## src/rtl/traffic_pkg.sv

```systemverilog
// traffic_pkg: shared types, LFSR constants and flit packing for the NoC traffic generator
package traffic_pkg;
  localparam int ID_WIDTH = 8;
  localparam int MAX_WIDTH = 64;
  localparam logic [15:0] LFSR_SEED = 16'hACE1;
  localparam logic [15:0] LFSR_TAPS = 16'hB400;
  typedef enum logic [1:0] {IDLE, SEND, GAP, DONE} state_t;
  function automatic logic [15:0] lfsr_step(input logic [15:0] s);
    return {s[14:0], ^(s & LFSR_TAPS)};
  endfunction
  function automatic logic [MAX_WIDTH-1:0] pack_flit(input int aw, input int dw,
      input logic [MAX_WIDTH-1:0] src, input logic [MAX_WIDTH-1:0] dst,
      input logic [MAX_WIDTH-1:0] id, input logic [MAX_WIDTH-1:0] seq);
    logic [MAX_WIDTH-1:0] am, dm;
    am = (64'd1 << aw) - 64'd1;
    dm = (64'd1 << dw) - 64'd1;
    return ((src & am) << (aw + ID_WIDTH + dw)) | ((dst & am) << (ID_WIDTH + dw)) |
           ((id & 64'hFF) << dw) | (seq & dm);
  endfunction
endpackage

```

## src/rtl/traffic_lfsr.sv

```systemverilog
// traffic_lfsr: 16-bit Fibonacci LFSR (taps 16,14,13,11) stepping once per advance
// Ports: clk, rst (async, active-high), advance (step enable), state (current LFSR value)
module traffic_lfsr #(
  parameter logic [15:0] SEED = 16'hACE1
) (
  input  logic        clk,
  input  logic        rst,
  input  logic        advance,
  output logic [15:0] state
);
  import traffic_pkg::*;
  always_ff @(posedge clk or posedge rst)
    if (rst) state <= SEED;
    else if (advance) state <= lfsr_step(state);
endmodule

```

## src/rtl/traffic_gen.sv

```systemverilog
// traffic_gen: synthetic NoC flit source {src,dst,id,seq} with valid/ready, gap and packet budget
// Ports: clk, rst (async, active-high), enable, done (sticky), data_out, valid_out, ready_in,
//        sent_count (saturating transfer count)
// Macro TRAFFIC_GEN_RANDOM_DST_EN: pseudo-random destination from an LFSR instead of DEST.
module traffic_gen #(
  parameter int         WIDTH        = 32,
  parameter int         N            = 16,
  parameter int         N_ADDR_WIDTH = $clog2(N),
  parameter logic [7:0] ID           = 8'd0,
  parameter int         NODE         = 0,
  parameter int         DEST         = N - 1,
  parameter int         GAP          = 0,
  parameter int         NUM_PKTS     = 100
) (
  input  logic             clk,
  input  logic             rst,
  input  logic             enable,
  output logic             done,
  output logic [WIDTH-1:0] data_out,
  output logic             valid_out,
  input  logic             ready_in,
  output logic [31:0]      sent_count
);
  import traffic_pkg::*;
  localparam int DW = WIDTH - 2 * N_ADDR_WIDTH - ID_WIDTH;
  if (DW < 1 || WIDTH > MAX_WIDTH) begin : g_bad_width
    $error("traffic_gen: WIDTH leaves no room for seq or exceeds MAX_WIDTH");
  end
  state_t                  state;
  logic [DW-1:0]           seq;
  logic [31:0]             gap_cnt;
  logic [N_ADDR_WIDTH-1:0] dst_cur, dst_nxt;
  logic                    last;
  assign last = NUM_PKTS != 0 && {1'b0, sent_count} + 33'd1 == 33'(NUM_PKTS);
  function automatic logic [WIDTH-1:0] flit(input logic [DW-1:0] s, input logic [N_ADDR_WIDTH-1:0] d);
    return WIDTH'(pack_flit(N_ADDR_WIDTH, DW, 64'(NODE), 64'(d), 64'(ID), 64'(s)));
  endfunction
`ifdef TRAFFIC_GEN_RANDOM_DST_EN
  logic [15:0] lfsr;
  function automatic logic [N_ADDR_WIDTH-1:0] pick(input logic [15:0] s);
    int v;
    v = int'(s[N_ADDR_WIDTH-1:0]) % N;
    v = (v == NODE) ? (NODE + 1) % N : v;
    return N_ADDR_WIDTH'(v);
  endfunction
  traffic_lfsr #(.SEED(LFSR_SEED ^ 16'(ID))) u_lfsr (
    .clk(clk), .rst(rst), .advance(valid_out & ready_in), .state(lfsr)
  );
  // back-to-back flits are formed at the transfer edge, so they need the post-step LFSR value
  assign dst_cur = pick(lfsr);
  assign dst_nxt = pick(lfsr_step(lfsr));
`else
  assign dst_cur = N_ADDR_WIDTH'(DEST);
  assign dst_nxt = dst_cur;
`endif
  always_ff @(posedge clk or posedge rst)
    if (rst) begin
      state      <= IDLE;
      valid_out  <= 1'b0;
      data_out   <= '0;
      done       <= 1'b0;
      sent_count <= '0;
      seq        <= '0;
      gap_cnt    <= '0;
    end else begin
      case (state)
        IDLE: if (enable) begin
          state     <= SEND;
          valid_out <= 1'b1;
          data_out  <= flit(seq, dst_cur);
        end
        SEND: if (ready_in) begin
          seq <= seq + 1'b1;
          if (sent_count != '1) sent_count <= sent_count + 32'd1;
          if (last) begin
            state     <= DONE;
            valid_out <= 1'b0;
            done      <= 1'b1;
          end else if (!enable) begin
            state     <= IDLE;
            valid_out <= 1'b0;
          end else if (GAP > 0) begin
            state     <= traffic_pkg::GAP;
            valid_out <= 1'b0;
            gap_cnt   <= 32'(GAP);
          end else data_out <= flit(seq + 1'b1, dst_nxt);
        end
        traffic_pkg::GAP:
          if (!enable) state <= IDLE;
          else if (gap_cnt == 32'd1) begin
            state     <= SEND;
            valid_out <= 1'b1;
            data_out  <= flit(seq, dst_cur);
          end else gap_cnt <= gap_cnt - 32'd1;
        default: ;
      endcase
    end
endmodule

```

## config.mk

```make
export PLATFORM = ihp-sg13g2
export DESIGN_NAME = traffic_gen
export DESIGN_NICKNAME = d
export VERILOG_FILES = /design/src/rtl/traffic_pkg.sv /design/src/rtl/traffic_lfsr.sv /design/src/rtl/traffic_gen.sv
export SDC_FILE = /design/constraint.sdc
export NUM_CORES = 1
export LEC_CHECK = 0
export BUFFER_PORTS_ARGS = -buffer_cell sg13g2_buf_2
export CELL_PAD_IN_SITES_DETAIL_PLACEMENT = 0
export CELL_PAD_IN_SITES_GLOBAL_PLACEMENT = 1
export CORE_ASPECT_RATIO = 0.9
export CORE_MARGIN = 25
export CORE_UTILIZATION = 30
export CTS_CLUSTER_SIZE = 6
export DETAILED_ROUTE_END_ITERATION = 8
export PLACE_DENSITY_LB_ADDON = 0.1
export REMOVE_ABC_BUFFERS = 1
export SKIP_CTS_REPAIR_TIMING = 1
export SYNTH_ARGS = -nofsm -noshare
export SYNTH_HDL_FRONTEND = slang
export SYNTH_SLANG_ARGS = --single-unit
```

## constraint.sdc

```tcl
create_clock -name clk -period 6.1 [get_ports clk]
set_input_delay 0.305 -clock clk [delete_from_list [all_inputs] [get_ports clk]]
set_output_delay 0.305 -clock clk [all_outputs]
set_load 0.02 [all_outputs]
```

## ihp-sg13g2_excerpts/config.mk

```make
# Some lines of ihp-sg13g2/config.mk
# The design's config.mk overrides what is set with ?=.
export DONT_USE_CELLS += \
sg13g2_lgcp_1 \
sg13g2_sighold \
sg13g2_slgcp_1 \
sg13g2_dfrbp_2
export MIN_ROUTING_LAYER    ?= Metal2
export MAX_ROUTING_LAYER    ?= Metal5
```

## ihp-sg13g2_excerpts/tech.lef

```lef
# Some lines of ihp-sg13g2/lef/sg13g2_tech.lef
LAYER Metal1
  TYPE ROUTING ;
  DIRECTION HORIZONTAL ;
  PITCH 0.42 ;
  WIDTH 0.16 ;
END Metal1
LAYER Metal2
  TYPE ROUTING ;
  DIRECTION VERTICAL ;
  PITCH 0.48 ;
  WIDTH 0.20 ;
END Metal2
LAYER Metal3
  TYPE ROUTING ;
  DIRECTION HORIZONTAL ;
  PITCH 0.42 ;
  WIDTH 0.20 ;
END Metal3
LAYER Metal4
  TYPE ROUTING ;
  DIRECTION VERTICAL ;
  PITCH 0.48 ;
  WIDTH 0.20 ;
END Metal4
LAYER Metal5
  TYPE ROUTING ;
  DIRECTION HORIZONTAL ;
  PITCH 0.42 ;
  WIDTH 0.20 ;
END Metal5
# Some lines of ihp-sg13g2/lef/sg13g2_stdcell.lef
SITE CoreSite
  CLASS CORE ;
  SIZE 0.48 BY 3.78 ;
END CoreSite
```

## ihp-sg13g2_excerpts/setRC.tcl

```tcl
# Some lines of ihp-sg13g2/setRC.tcl
# Resistance in kohm and capacitance in pF, per um of wire. Final timing uses extracted values instead.
set_layer_rc -layer Metal2 -resistance 2.53519E-03 -capacitance 1.69121E-04
set_layer_rc -layer Metal3 -resistance 1.54329E-03 -capacitance 1.82832E-04
set_layer_rc -layer Metal4 -resistance 6.31424E-04 -capacitance 1.66454E-04
set_layer_rc -layer Metal5 -resistance 6.84051E-04 -capacitance 8.57431E-05
set_wire_rc -signal -resistance 2.07259E-03 -capacitance 1.73072E-04
set_wire_rc -clock -resistance 2.48603E-03 -capacitance 1.44812E-04
```

## ihp-sg13g2_excerpts/cells.lib

```liberty
/* An excerpt, not the whole library; the values are those that the flow read. It holds, for a
   selection of cell families, the type with the most total area after synthesis of run 1. It also
   covers part of the worst setup path after layout of run 1. Delay tables are given for some arcs
   of that path, cut to the rows and columns near its slews and loads. Further tables are examples,
   with their first few index points only. Everything else is left out. */
/* ihp-sg13g2/lib/sg13g2_stdcell_typ_1p20V_25C.lib */
library (sg13g2_stdcell_typ_1p20V_25C) {
  delay_model : table_lookup;
  capacitive_load_unit (1,pf);
  leakage_power_unit : "1pW";
  time_unit : "1ns";
  voltage_unit : "1V";
  input_threshold_pct_fall : 50;
  input_threshold_pct_rise : 50;
  nom_temperature : 25;
  nom_voltage : 1.2;
  output_threshold_pct_fall : 50;
  output_threshold_pct_rise : 50;
  slew_lower_threshold_pct_fall : 20;
  slew_lower_threshold_pct_rise : 20;
  slew_upper_threshold_pct_fall : 80;
  slew_upper_threshold_pct_rise : 80;
  operating_conditions (sg13g2_stdcell_typ_1p20V_25C) {
    process : 1;
    temperature : 25;
    voltage : 1.2;
  }
  lu_table_template (TIMING_DELAY_7x7ds1) {
    variable_1 : input_net_transition;
    variable_2 : total_output_net_capacitance;
  }
  power_lut_template (passive_POWER_7x1ds1) {
    variable_1 : input_transition_time;
  }
  cell (sg13g2_dfrbpq_1) {
    area : 48.9888;
    cell_leakage_power : 510.516;
    pin (Q) {
      direction : "output";
      function : "IQ";
      max_capacitance : 0.3;
      timing () {
        related_pin : "CLK";
        timing_sense : non_unate;
        timing_type : rising_edge;
        cell_rise (TIMING_DELAY_7x7ds1) {
          index_1 ("0.0186, 0.0966");
          index_2 ("0.001, 0.0234");
          values ( \
            "0.156312, 0.221556", \
            "0.193883, 0.259702" \
          );
        }
      }
    }
    pin (CLK) {
      direction : "input";
      capacitance : 0.00276968;
      rise_capacitance : 0.00296935;
      fall_capacitance : 0.00253673;
      internal_power () {
        rise_power (passive_POWER_7x1ds1) {
          index_1 ("0.0186, 0.0966");
          values ( \
            "0.0110468, 0.0106605" \
          );
        }
      }
    }
    pin (D) {
      direction : "input";
      capacitance : 0.00141962;
      rise_capacitance : 0.00140953;
      fall_capacitance : 0.00142972;
    }
    pin (RESET_B) {
      direction : "input";
      capacitance : 0.00508666;
      rise_capacitance : 0.00509659;
      fall_capacitance : 0.00507838;
    }
    ff (IQ,IQN) {
      clear : "RESET_B'";
      clocked_on : "CLK";
      next_state : "D";
    }
  }
  cell (sg13g2_mux2_1) {
    area : 18.144;
    cell_leakage_power : 246.339;
    pin (X) {
      direction : "output";
      function : "(!S*A0)+(S*A1)";
      max_capacitance : 0.3;
    }
    pin (A0) {
      direction : "input";
      capacitance : 0.00278055;
      rise_capacitance : 0.00282301;
      fall_capacitance : 0.00273808;
    }
    pin (A1) {
      direction : "input";
      capacitance : 0.00288461;
      rise_capacitance : 0.0029269;
      fall_capacitance : 0.00284232;
    }
    pin (S) {
      direction : "input";
      capacitance : 0.00505031;
      rise_capacitance : 0.00509659;
      fall_capacitance : 0.00500403;
    }
  }
  cell (sg13g2_nand2_1) {
    area : 7.2576;
    cell_leakage_power : 81.2456;
    pin (Y) {
      direction : "output";
      function : "!(A*B)";
      max_capacitance : 0.3;
    }
    pin (A) {
      direction : "input";
      capacitance : 0.00288593;
      rise_capacitance : 0.00292764;
      fall_capacitance : 0.00284422;
    }
    pin (B) {
      direction : "input";
      capacitance : 0.00297812;
      rise_capacitance : 0.00309603;
      fall_capacitance : 0.0028602;
    }
  }
  cell (sg13g2_nand4_1) {
    area : 10.8864;
    pin (Y) {
      direction : "output";
      function : "!(A*B*C*D)";
      max_capacitance : 0.3;
      timing () {
        related_pin : "C";
        timing_sense : negative_unate;
        timing_type : combinational;
        cell_fall (TIMING_DELAY_7x7ds1) {
          index_1 ("0.0186, 0.0966, 0.174");
          index_2 ("0.001, 0.0234");
          values ( \
            "0.0791897, 0.257114", \
            "0.10484, 0.287102", \
            "0.122763, 0.31317" \
          );
        }
      }
    }
    pin (A) {
      direction : "input";
      capacitance : 0.00287103;
      rise_capacitance : 0.00290247;
      fall_capacitance : 0.00283958;
    }
    pin (B) {
      direction : "input";
      capacitance : 0.00301034;
      rise_capacitance : 0.00310698;
      fall_capacitance : 0.00291369;
    }
    pin (C) {
      direction : "input";
      capacitance : 0.00302907;
      rise_capacitance : 0.00313842;
      fall_capacitance : 0.00291972;
    }
    pin (D) {
      direction : "input";
      capacitance : 0.00299934;
      rise_capacitance : 0.00312127;
      fall_capacitance : 0.00287742;
    }
  }
  cell (sg13g2_nor2_1) {
    area : 7.2576;
    cell_leakage_power : 82.9235;
    pin (Y) {
      direction : "output";
      function : "!(A+B)";
      max_capacitance : 0.3;
    }
    pin (A) {
      direction : "input";
      capacitance : 0.00304068;
      rise_capacitance : 0.00301218;
      fall_capacitance : 0.00306918;
    }
    pin (B) {
      direction : "input";
      capacitance : 0.00291906;
      rise_capacitance : 0.00299277;
      fall_capacitance : 0.00284534;
    }
  }
  cell (sg13g2_nor4_2) {
    area : 21.7728;
    pin (Y) {
      direction : "output";
      function : "!(A+B+C+D)";
      max_capacitance : 0.6;
      timing () {
        related_pin : "A";
        timing_sense : negative_unate;
        timing_type : combinational;
        cell_rise (TIMING_DELAY_7x7ds1) {
          index_1 ("0.0186, 0.0966, 0.174");
          index_2 ("0.001, 0.0468, 0.078");
          values ( \
            "0.111204, 0.386114, 0.570494", \
            "0.13666, 0.41212, 0.597162", \
            "0.153314, 0.431654, 0.616906" \
          );
        }
      }
    }
    pin (A) {
      direction : "input";
      capacitance : 0.00575888;
      rise_capacitance : 0.00569235;
      fall_capacitance : 0.0058254;
    }
    pin (B) {
      direction : "input";
      capacitance : 0.00571716;
      rise_capacitance : 0.00569981;
      fall_capacitance : 0.0057345;
    }
    pin (C) {
      direction : "input";
      capacitance : 0.00567206;
      rise_capacitance : 0.00570015;
      fall_capacitance : 0.00564397;
    }
    pin (D) {
      direction : "input";
      capacitance : 0.00553397;
      rise_capacitance : 0.00571868;
      fall_capacitance : 0.00534926;
    }
  }
  cell (sg13g2_o21ai_1) {
    area : 9.072;
    pin (Y) {
      direction : "output";
      function : "!((A1+A2)*B1)";
      max_capacitance : 0.3;
      timing () {
        related_pin : "A2";
        timing_sense : negative_unate;
        timing_type : combinational;
        cell_rise (TIMING_DELAY_7x7ds1) {
          index_1 ("0.174, 0.3294");
          index_2 ("0.0234, 0.039");
          values ( \
            "0.286795, 0.394957", \
            "0.351492, 0.466028" \
          );
        }
      }
    }
    pin (A1) {
      direction : "input";
      capacitance : 0.00337155;
      rise_capacitance : 0.00346418;
      fall_capacitance : 0.00327892;
    }
    pin (A2) {
      direction : "input";
      capacitance : 0.0033406;
      rise_capacitance : 0.00352754;
      fall_capacitance : 0.00315366;
    }
    pin (B1) {
      direction : "input";
      capacitance : 0.00320963;
      rise_capacitance : 0.00329962;
      fall_capacitance : 0.00311964;
    }
  }
  cell (sg13g2_xnor2_1) {
    area : 14.5152;
    cell_leakage_power : 194.767;
    pin (Y) {
      direction : "output";
      function : "!(A^B)";
      max_capacitance : 0.3;
    }
    pin (A) {
      direction : "input";
      capacitance : 0.00562179;
      rise_capacitance : 0.00565498;
      fall_capacitance : 0.0055886;
    }
    pin (B) {
      direction : "input";
      capacitance : 0.00508831;
      rise_capacitance : 0.00510961;
      fall_capacitance : 0.00506701;
    }
  }
}
```

* The excerpt's cells in the synthesized netlist of run 1
** Cells by type
- dfrbpq_1 :: count 101, total area 4947.9 um2
- xnor2_1 :: count 59, total area 856.4 um2
- nand2_1 :: count 43, total area 312.1 um2
- nor2_1 :: count 36, total area 261.3 um2
- mux2_1 :: count 11, total area 199.6 um2
- nand4_1 :: count 12, total area 130.6 um2
- o21ai_1 :: count 10, total area 90.7 um2
- nor4_2 :: count 2, total area 43.5 um2
- other types (26) :: count 208, total area 2115.2 um2
- total :: count 482, total area 8957.3 um2

* Worst setup path after layout of run 1, arc by arc
Extracted parasitics: loads include the wires, and delays are computed at the effective capacitance, not at the whole load.
** Launch
- Path type :: reg-to-reg
- Launch clock arrival :: 0.2967 ns
** Arcs
- dfrbpq_1 :: timing arc CLK -> Q, transitions rise -> rise, wire delay to the input 0.0000 ns, input transition 0.0299 ns, load 0.0232 pF, arc delay 0.2264 ns, arrival at the output 0.5231 ns
- nand4_1 :: timing arc C -> Y, transitions rise -> fall, wire delay to the input 0.0001 ns, input transition 0.1004 ns, load 0.0174 pF, arc delay 0.2395 ns, arrival at the output 0.7627 ns
- or4_2 :: timing arc B -> X, transitions fall -> fall, wire delay to the input 0.0003 ns, input transition 0.2228 ns, load 0.0211 pF, arc delay 0.3316 ns, arrival at the output 1.0946 ns
- buf_1 :: timing arc A -> X, transitions fall -> fall, wire delay to the input 0.0004 ns, input transition 0.0815 ns, load 0.0340 pF, arc delay 0.1590 ns, arrival at the output 1.2540 ns
- nor4_2 :: timing arc A -> Y, transitions fall -> rise, wire delay to the input 0.0002 ns, input transition 0.1109 ns, load 0.0182 pF, arc delay 0.2435 ns, arrival at the output 1.4978 ns
- a21o_1 :: timing arc B1 -> X, transitions rise -> rise, wire delay to the input 0.0001 ns, input transition 0.2236 ns, load 0.0080 pF, arc delay 0.1402 ns, arrival at the output 1.6381 ns
- nand4_1 :: timing arc B -> Y, transitions rise -> fall, wire delay to the input 0.0001 ns, input transition 0.0503 ns, load 0.0214 pF, arc delay 0.2455 ns, arrival at the output 1.8837 ns
- o21ai_1 :: timing arc A2 -> Y, transitions fall -> rise, wire delay to the input 0.0005 ns, input transition 0.2756 ns, load 0.0348 pF, arc delay 0.4107 ns, arrival at the output 2.2950 ns
- a22oi_1 :: timing arc A2 -> Y, transitions rise -> fall, wire delay to the input 0.0006 ns, input transition 0.3828 ns, load 0.0034 pF, arc delay 0.1514 ns, arrival at the output 2.4469 ns
** End of the path
- Arrival :: 2.4470 ns
- Required time :: 6.2647 ns
- Setup slack :: 3.8178 ns

==> results of run 1 <==
[cell usage in the layout, fill, tap and decap left out, drive strengths merged, types with 4 or more instances in the layout]
cell,instances
nor2,36
and4,6
or2,6
nand2,43
or3,6
and3,5
tielo,12
dfrbpq,101
a21o,4
nand4,12
nand3,19
nand2b,18
buf,94
o21ai,10
xor2,29
mux2,11
and2,5
nor4,14
a22oi,10
a21oi,5
inv,29
nor3,17
nor2b,5
xnor2,59
[power groups by stage]
stage	Clock [mW]	Sequential [mW]	Combinational, mW
global placement	0	1.02	0.164
detailed placement	0	1.03	0.161
global route	0.637	1.03	0.177
floorplan	0	1.05	0.0785
finish	0.596	1.02	0.157
CTS	0.612	1.02	0.162
[registers in the layout (all words and copies together), names as in the netlist]
register	flops
seq	16
done	1
valid_out	1
gap_cnt	32
state	2
data_out	17
sent_count	32
[final timing paths]
check                                          end  slack, ns
min in group asynchronous      seq[14]$_DFFE_PP0P_       0.37
setup reg to reg           data_out[3]$_DFFE_PP0P_       3.82
setup / recovery           data_out[3]$_DFFE_PP0P_       3.82
max in group asynchronous  gap_cnt[19]$_DFFE_PP0P_       4.75
hold reg to reg             gap_cnt[5]$_DFFE_PP0P_       0.27
hold / removal                state[1]$_DFFE_PP0P_       0.23
[per-layer routing]
layer | vias up | wire [µm]
Metal3 | 21 | 6918
Metal1 | 1812 | -
Metal4 | 2 | 66
Metal2 | 1454 | 7961
Metal5 | - | 1
[through the flow]
stage                     utilization  area, µm²  cells  total power, mW  hold slack, ns
final                          0.3539      10200    561            1.771          0.2290
after global routing           0.3539      10200    561            1.839          0.2206
after floorplan                     -       8724    456            1.125          0.2537
after global placement         0.3258       9386    533            1.188          0.2700
after detailed placement       0.3258       9386    533            1.187          0.2704
after CTS                      0.3539      10200    561            1.793          0.2142
[worst register-to-register path, stage by stage (launching register included)]
cell,delay (ns)
sg13g2_dfrbpq_1,0.23
sg13g2_nand4_1,0.24
sg13g2_or4_2,0.33
sg13g2_buf_1,0.16
sg13g2_nor4_2,0.24
sg13g2_a21o_1,0.14
sg13g2_nand4_1,0.25
sg13g2_o21ai_1,0.41
sg13g2_a22oi_1,0.15
[cells by family (layout without fill, tap and decap cells)]
group           count (synthesis)  in the layout
mux                            11             11
simple gates                  196            196
buf+inv                        55            123
compound gates                 30             30
flops                         101            101
other cells                     1             12
xor+xnor                       88             88
[final cells by class]
class                      instances  share of cell area
inverter                          18            0.009610
timing repair buffer              77             0.06496
sequential                       101              0.4853
multi-input combinational        325              0.3522
clock inverter                    11            0.005873
tie                               12            0.008542
clock buffer                      17             0.07350
==> results summary, run 1 <==
Of the total synthesized cell area, the portion taken by XOR and XNOR cells is 0.1426. The compound-cell area share of the yosys netlist came out at 0.03460. The level count of the clock H-tree came out at 4.

The setup path with the least slack is of type register to register. The clock edge transition at the registers on the reported setup and hold paths is 0.03 ns. Summed over all layers, the global routing overflow is 0. The most frequent cell after synthesis is sg13g2_dfrbpq_1. The share of total power consumed by net switching came out at 0.1852.

For this run, global-route usage on Metal4 was measured as 0. The number of standard cells after synthesis came out at 482. Wires add up to 14.95 mm. The die is 213.9 µm tall. The part of the power in the clock network is 0.337. The logic gate share of total power is 0.089. The total area of sequential cells came out at 0.004948 mm².

At the pin with the least slew margin, the transition time is 0.4889 ns. The cell type with the highest aggregate area in the netlist is sg13g2_dfrbpq_1. The leakage power figure came out at 1218 nW. The number of antenna diodes in the final layout is 0. The Metal2 capacity usage during global routing came out at 0.09742. Ranked by total cell area, the synthesized netlist is headed by sg13g2_dfrbpq_1, sg13g2_xnor2_1, sg13g2_xor2_1. The number of vias per cell came out at 5.863.

The later pin in the worst-skew pair is clocked with a latency of 0.30 ns. The total half-perimeter wirelength after legalization and detailed placement came out at 11.76 mm. The horizontal die dimension came out at 232.1 µm. The largest net degree at the start of global routing is 17. The number of ports placed on the die boundary came out at 70. At the end of routability-driven placement, the weighted congestion stood at 0.5141. Setup repair after global routing left no endpoint under its margin. The final reports fail on max-fanout violations. The remaining number of nets flagged by the antenna check after routing is 0. Headroom to the max-slew limit came out at 0.8050. Of the cells placed in the final design, the portion with a size suffix greater than 1 is 0.1408. The count of cell types in the netlist is 34. The total net switching power came out at 0.3279 mW. STA classifies the critical path endpoint as a register.

The violation count after the first detailed-routing iteration is 99. The maximum clock path buffer count came out at 2. The nature of the critical path startpoint is a register. The slack of the critical path is 3.818 ns. The number of cells on the worst hold path came out at 3.

The fraction of the yosys area taken by sequential cells is 0.5524. The number of CTS-inserted buffers is 17. Across the routed clock network, the largest skew measured is 0.006875 ns. The post-synthesis average cell area is 18.58 µm². Of the total power, registers draw 0.575. The floorplan has 42 rows. In this run the critical register-to-register path is launched from sent_count[5]$_DFFE_PP0P_. The post-place setup slack came out at 3.788 ns.

The post-synthesis share of cell area spent on and, or, nand and nor gates is 0.2013. The sum of negative setup slack is 0 ns. Among all flip-flop cells after synthesis, the most frequent one is sg13g2_dfrbpq_1. The layout net count came out at 556. The shortest period the worst path allows came out at 2.282 ns. Dividing the detail-routed wire length by the instance count gives 26.65 µm. The type of the tightest min-delay check is primary input to register.

The length of the first detailed-routing pass in iterations came out at 4. The cell area that synthesis handed to floorplanning was 0.008958 mm². The top cell type's share of synthesized area came out at 0.5524.

TritonCTS built the clock tree. Counting stages on the worst path, the most repeated cell is sg13g2_nand4_1. The worst-case reg-to-reg path depth is 8. The slowest stage of the critical path belongs to the cell sg13g2_o21ai_1. The signed area change from the synthesized netlist to the final layout is 13.81%. The floorplan die area came out at 0.04966 mm². The global-route wire length before repair is 23.54 mm.

The number of global-route vias before repair came to 3655. The critical path goes through nand4_1 > or4_2 > buf_1 > nor4_2 > a21o_1 > nand4_1 > o21ai_1 > a22oi_1. For this design, the sink count on the clock tree is 101.

Across all layers, the routed design uses 3289 vias. The hold violation total from the final report was 0. The max-cap violation count is 0.

The kind of cell with the highest combined delay along the critical path is simple AND/OR/NAND/NOR gates. For this run, the number of Yosys warnings is 1. On the worst path, the slowest cell contributes a delay of 0.41 ns. The number of cells on the critical path came out at 8. The internal power summed over all cells came out at 1.441 mW. The standard cell core area came out at 0.02881 mm². The power density over cell area is 173.7 mW/mm². Metal2 is the most crowded layer. The overall global routing resource usage came out at 0.04176. The maximum fanout encountered on the critical timing path is 8. The portion of netlist area occupied by mux cells is 0.02228. The highest attainable clock frequency came out at 0.4382 GHz.

The max-fanout violation count is 1. The launching instance or port of the critical path is sent_count[5]$_DFFE_PP0P_. The cell sitting at the root of the clock tree is a sg13g2_buf_8. The number of antenna violations at the first check in global routing is 0. The flow inserted 0 tap cells. Summing all multi-input logic gate instances after layout gives 0.003591 mm².

The number of slew-limit violations in the final report is 0. The number of buffer and inverter stages on the critical path is 1. The global routing usage on Metal3 is 0.07228. By area, the combinational part of the netlist is dominated by simple AND/OR/NAND/NOR gates.

The final number of setup-violating endpoints is 0. The count of buffers from port buffering is 57. By count the netlist is led by sg13g2_dfrbpq_1, sg13g2_xnor2_1, sg13g2_nand2_1.

The DRC violation count after routing is 0. The maximum ir drop on the vdd rail came out at 2.432 mV. The synthesized design contains 101 register bits.

The period utilization is 0.3741. For the worst setup path, the data arrival time is 2.45 ns. For this configuration, the core starts out at a cell density of 0.3110. The run finished, with violations left. The filler cell count in the final layout came out at 1835. The launch instance of the worst min-delay path is ready_in. The required time reported for the critical path endpoint is 6.26 ns.
Note: power is estimated with default switching activity, not from simulation.
==> run 2: changes to the inputs <==
==> constraint.sdc (replaced) <==
create_clock -name clk -period 2.1 [get_ports clk]
set_input_delay 0.105 -clock clk [delete_from_list [all_inputs] [get_ports clk]]
set_output_delay 0.105 -clock clk [all_outputs]
set_load 0.02 [all_outputs]
==> run 2 against run 1 <==
Effect of this change:
- the flow still finishes with violations (max-fanout violations)
- largest power group unchanged
- critical path depth is 2 higher
- critical endpoint is now data_out[4]$_DFFE_PP0P_
- register-to-register slack worse by 3.6 ns
- clock power grew to 2.9 times the previous value
- clock skew hardly changed
- non-clock buffer count is 15 higher
- cell count is 2.7% higher
- fmax is 20% higher
- routed wire length is 3.1% higher
==> results summary, run 2 (same netlist as run 1, synthesis figures left out) <==
The count of placed standard cells in the final layout, fillers left out was 576 (+2.7%). The length of the first detailed-routing pass in iterations came out at 4 (unchanged). The area of placed instances was 0.009502 mm² (+1.2%). The power density over cell area is 500.1 mW/mm² (+190%). The shortest period the worst path allows was 1.908 ns (-0.3742 ns). The number of global-route vias before repair came out at 3708 (+1.5%).

The total via count in the routed design is 3394 (+3.2%). The min-delay analysis places its worst path in the category primary input to register. The number of CTS-inserted buffers is 17 (unchanged).

The period utilization came out at 0.9086 (+0.5344). Compared with the post-synthesis result, the final layout area differs by 15.37%. The violation count after the first detailed-routing iteration came out at 126 (+27%). The most common library cell in the layout ignoring fill and taps is sg13g2_dfrbpq_1. The number of slew-limit violations in the final report came out at 0 (unchanged). The standard cell core area is 0.02881 mm² (unchanged). The number of antenna diodes was 0 (unchanged). The weighted congestion reported at the end of routability-driven placement came out at 0.5144 (about the same). The floorplan die area came out at 0.04966 mm² (unchanged). The sum of overflow across all layers after global routing was 0 (unchanged). In the layout the commonest cells are sg13g2_dfrbpq_1, sg13g2_buf_2, sg13g2_xnor2_1. The clock latency on the worst-skew pair came out at 0.30 ns (about the same). The maximum fanout encountered on the critical timing path came out at 7 (-1). The checks that failed: max-fanout violations.

The number of vias per cell came out at 5.892 (+0.51%). The clock sink total came out at 101 (unchanged). The remaining number of nets flagged by the antenna check after routing is 0 (unchanged). Setup repair after global routing left no endpoint under its margin. The count of buffers from port buffering came out at 57 (unchanged). The largest net degree at the start of global routing is 17 (unchanged).

The cell total after placement came out at 546 (+2.4%). The tap cell count is 0 (unchanged). The overall global routing resource usage came out at 0.04306 (+0.001297). The actual slew at the worst max-slew pin came to 0.4763 ns (-0.01260 ns).

The max-fanout violation count is 1 (unchanged). The flow ran to the end, but the final reports show violations. The fraction of final layout cells sized beyond drive strength 1 came out at 0.1476 (+0.006749).

The number of antenna violations at the first check in global routing was 0 (unchanged). The overall power of the completed layout is 5.168 mW (+190%). In the final layout, the registers with the most flip-flops are gap_cnt (32), sent_count (32), data_out (17).

The maximum clock path buffer count was 2 (unchanged). The worst setup path is launched from a register. The tree is rooted in a sg13g2_buf_8. The critical path class is register to register. TritonCTS built the clock tree. The level count of the clock H-tree came out at 4 (unchanged). The critical path's top delay family is simple AND/OR/NAND/NOR gates.

The critical path goes through nand4_1 > buf_2 > or4_2 > buf_1 > or3_1 > a22oi_1 > and4_1 > buf_1 > nand2_1 > a22oi_1. The final cell area excluding filler cells came to 0.01033 mm² (+1.4%). The required time reported for the critical path endpoint came out at 2.27 ns (-3.99 ns). The highest attainable clock frequency came to 0.5241 GHz (+20%).

The number of ports placed on the die boundary was 70 (unchanged). The sum of negative setup slack came out at 0 ns (unchanged). The total area of sequential cells came out at 0.004948 mm² (unchanged).

The total routed wirelength is 15.42 mm (+3.1%). The leakage power figure is 1207 nW (-0.85%). The clock skew after layout is 0.006646 ns (-0.0002299 ns). The delay of the slowest critical-path stage came to 0.31 ns (-0.10 ns). The layout net count came out at 571 (+2.7%). The final hold slack came out at 0.04822 ns (-0.1807 ns). The cell at the slowest stage of the critical path is sg13g2_or4_2. The area used by multi-input combinational logic is 0.003591 mm² (unchanged). The site row count is 42 (unchanged). The wire length per cell is 26.76 µm (+0.44%). The die extent in y came out at 213.9 µm (unchanged).

The arrival time of the worst setup path came out at 2.08 ns (-0.37 ns). The max-cap violation count came out at 0 (unchanged). The clock edge transition at the registers on the reported setup and hold paths came to 0.03 ns (about the same).

The final number of setup-violating endpoints came out at 0 (unchanged). The horizontal die dimension came to 232.1 µm (unchanged). The worst setup path is captured at a register. The total half-perimeter wirelength after legalization and detailed placement came out at 12.15 mm (+3.3%).

The maximum ir drop on the vdd rail is 7.634 mV (+210%). The hold violation total from the final report was 0 (unchanged). The number of buffer and inverter stages on the critical path is 3 (+2). The DRC violation count after routing is 0 (unchanged). The filler cell count in the final layout was 1837 (+0.11%).

The worst slew margin relative to its limit is 0.8100 (+0.005024). The effective utilization at floorplan came to 0.3110 (unchanged). The global-route wire length before repair is 24.24 mm (+3.0%).
run 2: where the power goes:
group	total (mW)	switching [mW]	internal, mW
Combinational	0.494	0.279	0.215
Clock	1.73	0.578	1.16
Sequential	2.94	0.109	2.83
run 2: worst paths after layout:
path                       cells after the start                    endpoint                       from  slack, ns
min                                            3        state[1]$_DFFE_PP0P_                   ready_in       0.05
min in group asynchronous                      2      gap_cnt[8]$_DFFE_PP0P_                        rst       0.14
max in group asynchronous                      5  sent_count[12]$_DFFE_PP0P_                        rst       1.34
max reg2reg                                   10     data_out[4]$_DFFE_PP0P_  sent_count[7]$_DFFE_PP0P_       0.19
min reg2reg                                    1     gap_cnt[31]$_DFFE_PP0P_    gap_cnt[31]$_DFFE_PP0P_       0.28
max                                           10     data_out[4]$_DFFE_PP0P_  sent_count[7]$_DFFE_PP0P_       0.19
run 2: layout make-up:
type | instances | share of cell area
clock buffers | 17 | 0.07251
flip-flops and latches | 101 | 0.4788
inverters | 18 | 0.009480
clock inverters | 11 | 0.005794
repair buffers | 92 | 0.07760
multi-input cells | 325 | 0.3474
tie cells | 12 | 0.008427
run 2: metal layers:
metal | global-route usage | up-vias | routed length [µm] | share of wire
Metal1 | - | 1843 | - | -
Metal2 | 0.1027 | 1531 | 8160 | 0.53
Metal3 | 0.07276 | 16 | 7073 | 0.46
Metal4 | 0 | 4 | 135 | 0.0088
Metal5 | 0 | - | 46 | 0.0030
run 2: worst register-to-register path: stages, from the launching register on:
cell and delay [ns]:
sg13g2_dfrbpq_1 0.22, sg13g2_nand4_1 0.13, sg13g2_buf_2 0.12, sg13g2_or4_2 0.31, sg13g2_buf_1 0.14, sg13g2_or3_1 0.16, sg13g2_a22oi_1 0.11, sg13g2_and4_1 0.18
sg13g2_buf_1 0.12, sg13g2_nand2_1 0.18, sg13g2_a22oi_1 0.11
run 2: through the flow:
stage | worst slack [ns] | util
finish | 0.1920 | 0.3588
global route | 0.03788 | 0.3588
CTS | 0.1065 | 0.3580
detailed placement | 0.1065 | 0.3299
global placement | 0.1955 | 0.3299
floorplan | 0.04875 | -
==> run 3: changes to the inputs <==
--- a/config.mk
+++ b/config.mk
@@ -9,10 +9,11 @@
 export CELL_PAD_IN_SITES_DETAIL_PLACEMENT = 0
 export CELL_PAD_IN_SITES_GLOBAL_PLACEMENT = 1
 export CORE_ASPECT_RATIO = 0.9
-export CORE_MARGIN = 25
+export CORE_MARGIN = 20
 export CORE_UTILIZATION = 30
 export CTS_CLUSTER_SIZE = 6
 export DETAILED_ROUTE_END_ITERATION = 8
+export MAX_ROUTING_LAYER = Metal4
 export PLACE_DENSITY_LB_ADDON = 0.1
 export REMOVE_ABC_BUFFERS = 1
 export SKIP_CTS_REPAIR_TIMING = 1
==> run 3 against run 2 <==
Effect of this change:
- the flow still finishes with violations (max-fanout violations)
- hold slack got worse by 0.018 ns
- routed wire length fell by 3.4%
- clock power about the same
- cell count is 0.52% higher
- utilization barely moved
- global-route usage grew 2.0 points
- first-iteration DRC count fell by 44%
- count of clock-buffer cells in the layout is the same
- fmax is 1.9% lower
- total power shrank 0.32%
- combinational power about the same
- highest routed layer is now Metal4
==> results summary, run 3 (same netlist as run 1, synthesis figures left out) <==
The flow ran to the end, but the final reports show violations. The final reports fail on max-fanout violations. The critical path in this run is classified as register to register. The hold violation total from the final report came out at 0 (unchanged). The number of CTS-inserted buffers is 17 (unchanged). The register-to-register setup slack was 0.16 ns (-0.04 ns). The clock sink total came out at 101 (unchanged). The global-route wire length before repair is 23.66 mm (-2.4%). The required time reported for the critical path endpoint came out at 2.28 ns (about the same). The share of total power consumed by net switching came to 0.1845 (-0.002451).

The cell total after placement came out at 549 (+0.55%). The arrival time of the worst setup path is 2.12 ns (+0.04 ns). The number of antenna violations at the first check in global routing came out at 0 (unchanged). The layout net count is 574 (+0.53%).

The largest registers in the layout are gap_cnt (32), sent_count (32), data_out (17). The clock latency on the worst-skew pair came out at 0.30 ns (about the same). The final number of setup-violating endpoints came out at 0 (unchanged). The total routed wirelength was 14.90 mm (-3.4%). The number of ports placed on the die boundary is 70 (unchanged).

The slack of the critical path is 0.1554 ns (-0.03661 ns). The routed length on Metal3 came out at 6.908 mm (-2.3%). The fraction of final layout cells sized beyond drive strength 1 came out at 0.1434 (-0.004219). The total net switching power was 0.9506 mW (-1.6%). The delay of the slowest critical-path stage came to 0.30 ns (about the same). The nature of the critical path startpoint is a register. On the critical path, the stage with the largest delay is an instance of sg13g2_or4_2.

The leakage power figure came out at 1207 nW (about the same). The Metal2 routed wirelength after detailed routing came out at 7.906 mm (-3.1%). The tap cell count is 0 (unchanged).

The post-place setup slack was 0.09939 ns (-0.007141 ns). The logic gate share of total power is 0.095 (about the same). The part of the power in the clock network came out at 0.334 (-0.002).

The internal power summed over all cells was 4.200 mW (about the same). The largest net degree at the start of global routing came to 17 (unchanged). The count of placed standard cells in the final layout, fillers left out came out at 579 (+0.52%). The number of vias per cell is 5.781 (-1.9%).

The clock skew after layout is 0.005112 ns (-0.001533 ns). The length of the first detailed-routing pass in iterations is 4 (unchanged). The number of antenna diodes came out at 0 (unchanged). The filler cell count in the final layout came to 1862 (+1.4%). The maximum clock path buffer count is 2 (unchanged). The floorplan die area is 0.04530 mm² (-8.8%). The wire length per cell came to 25.73 µm (-3.9%).

The worst hold path begins at ready_in. The final cell area excluding filler cells is 0.01037 mm² (+0.30%). The effective utilization at floorplan came to 0.3102 (-0.0008205). Traced cell by cell, the critical path runs through nand4_1 > buf_2 > or4_2 > buf_1 > nor4_2 > a21o_1 > and4_1 > a21oi_1 > buf_8 > mux2_1.

The tightest min-delay check is of the primary input to register type. The sum of overflow across all layers after global routing came out at 0 (unchanged). The number of cells on the worst hold path is 3 (unchanged). TritonCTS built the clock tree. The signed area change from the synthesized netlist to the final layout came out at 15.72%. The standard cell core area is 0.02888 mm² (+0.26%).

The highest signal layer in the routed design is Metal4. Setup repair after global routing left no endpoint under its margin. The weighted congestion reported at the end of routability-driven placement is 0.6086 (+18%). The shortest period the worst path allows is 1.945 ns (+0.03661 ns). In the layout the commonest cells are sg13g2_dfrbpq_1, sg13g2_xnor2_1, sg13g2_buf_2. The startpoint identified for the worst register-to-register timing path is sent_count[7]$_DFFE_PP0P_. The area of placed instances is 0.009518 mm² (+0.17%).

The horizontal die dimension is 222.1 µm (-4.3%). The total via count in the routed design is 3347 (-1.4%). The number of global-route vias before repair came to 3694 (-0.38%). The sum of negative setup slack is 0 ns (unchanged).

The power density over cell area is 497.0 mW/mm² (-0.61%). The root buffer cell is sg13g2_buf_8. The period utilization is 0.9260 (+0.01743). STA classifies the critical path endpoint as a register. The clock edge transition at the registers on the reported setup and hold paths is 0.03 ns (about the same). The total area of sequential cells was 0.004948 mm² (unchanged). The max-cap violation count is 0 (unchanged).

The violation count after the first detailed-routing iteration is 71 (-44%). The remaining number of nets flagged by the antenna check after routing was 0 (unchanged). The area used by multi-input combinational logic is 0.003612 mm² (+0.61%).

The highest attainable clock frequency is 0.5142 GHz (-1.9%). The Metal4 layer wire length in the routed design is 82 µm (-39%). The site row count came out at 42 (unchanged). The overall power of the completed layout is 5.152 mW (-0.32%). The max-fanout violation count came to 1 (unchanged). The number of slew-limit violations in the final report is 0 (unchanged). The worst hold path terminates at state[1]$_DFFE_PP0P_. The maximum ir drop on the vdd rail is 8.807 mV (+15%). The worst-case reg-to-reg path depth was 10 (unchanged). The DRC violation count after routing is 0 (unchanged). The total half-perimeter wirelength after legalization and detailed placement is 11.69 mm (-3.8%). The reg-to-reg endpoint is data_out[11]$_DFFE_PP0P_. The sequential power share came out at 0.570 (about the same).

The die extent in y came out at 203.9 µm (-4.7%). The actual slew at the worst max-slew pin is 0.3220 ns (-0.1543 ns). The overall global routing resource usage was 0.06318 (+0.02012). The worst slew margin relative to its limit is 0.8716 (+0.06154). Leaving out fill and tap cells, the most frequent cell in the layout is sg13g2_dfrbpq_1.

The count of buffers from port buffering was 57 (unchanged). The level count of the clock H-tree came out at 4 (unchanged). The maximum fanout encountered on the critical timing path came out at 8 (+1).
==> run 3: metrics by stage <==
stage | hold slack, ns | utilization
after floorplan | 0.2230 | -
after global placement | 0.2684 | 0.3296
after detailed placement | 0.2691 | 0.3296
after CTS | 0.01482 | 0.3576
after global routing | 0.02962 | 0.3589
final | 0.03041 | 0.3589
==> run 3: metal layers <==
| layer | GRT usage | up-vias |
|---|---|---|
| Metal1 | - | 1859 |
| Metal2 | 0.1053 | 1474 |
| Metal3 | 0.07995 | 14 |
| Metal4 | 0 | 0 |
| Metal5 | - | - |
==> run 3: worst max path at each step <==
| stage | from | end |
|---|---|---|
| floorplan | rst | data_out[0]$_DFFE_PP0P_ |
| global placement | sent_count[5]$_DFFE_PP0P_ | data_out[15]$_DFFE_PP0P_ |
| detailed placement | sent_count[3]$_DFFE_PP0P_ | data_out[15]$_DFFE_PP0P_ |
| CTS | sent_count[3]$_DFFE_PP0P_ | data_out[11]$_DFFE_PP0P_ |
| global route | sent_count[5]$_DFFE_PP0P_ | sent_count[28]$_DFFE_PP0P_ |
| finish | sent_count[7]$_DFFE_PP0P_ | data_out[11]$_DFFE_PP0P_ |
==> run 3: layout make-up <==
| class | instances | share of cell area |
|---|---|---|
| Sequential cell | 101 | 0.4773 |
| Clock inverter | 11 | 0.005776 |
| Timing Repair Buffer | 95 | 0.07824 |
| Inverter | 18 | 0.009452 |
| Tie cell | 12 | 0.008402 |
| Multi-Input combinational cell | 325 | 0.3485 |
| Clock buffer | 17 | 0.07229 |
==> run 3: power groups by stage <==
stage | registers [mW] | logic, mW | clock network, mW
global placement | 2.96 | 0.508 | 0
floorplan | 3.04 | 0.228 | 0
finish | 2.94 | 0.492 | 1.72
global route | 2.96 | 0.547 | 1.84
CTS | 2.94 | 0.504 | 1.77
detailed placement | 2.96 | 0.502 | 0
==> run 3: worst max-delay path: cells and delay by family, from the launching register on <==
| kind | cells | cell delay, ns |
|---|---|---|
| and+or+nand+nor | 4 | 0.84 |
| muxes | 1 | 0.13 |
| buffers and inverters | 3 | 0.37 |
| AOI/OAI and AO/OA | 2 | 0.28 |
| DFF | 1 | 0.21 |
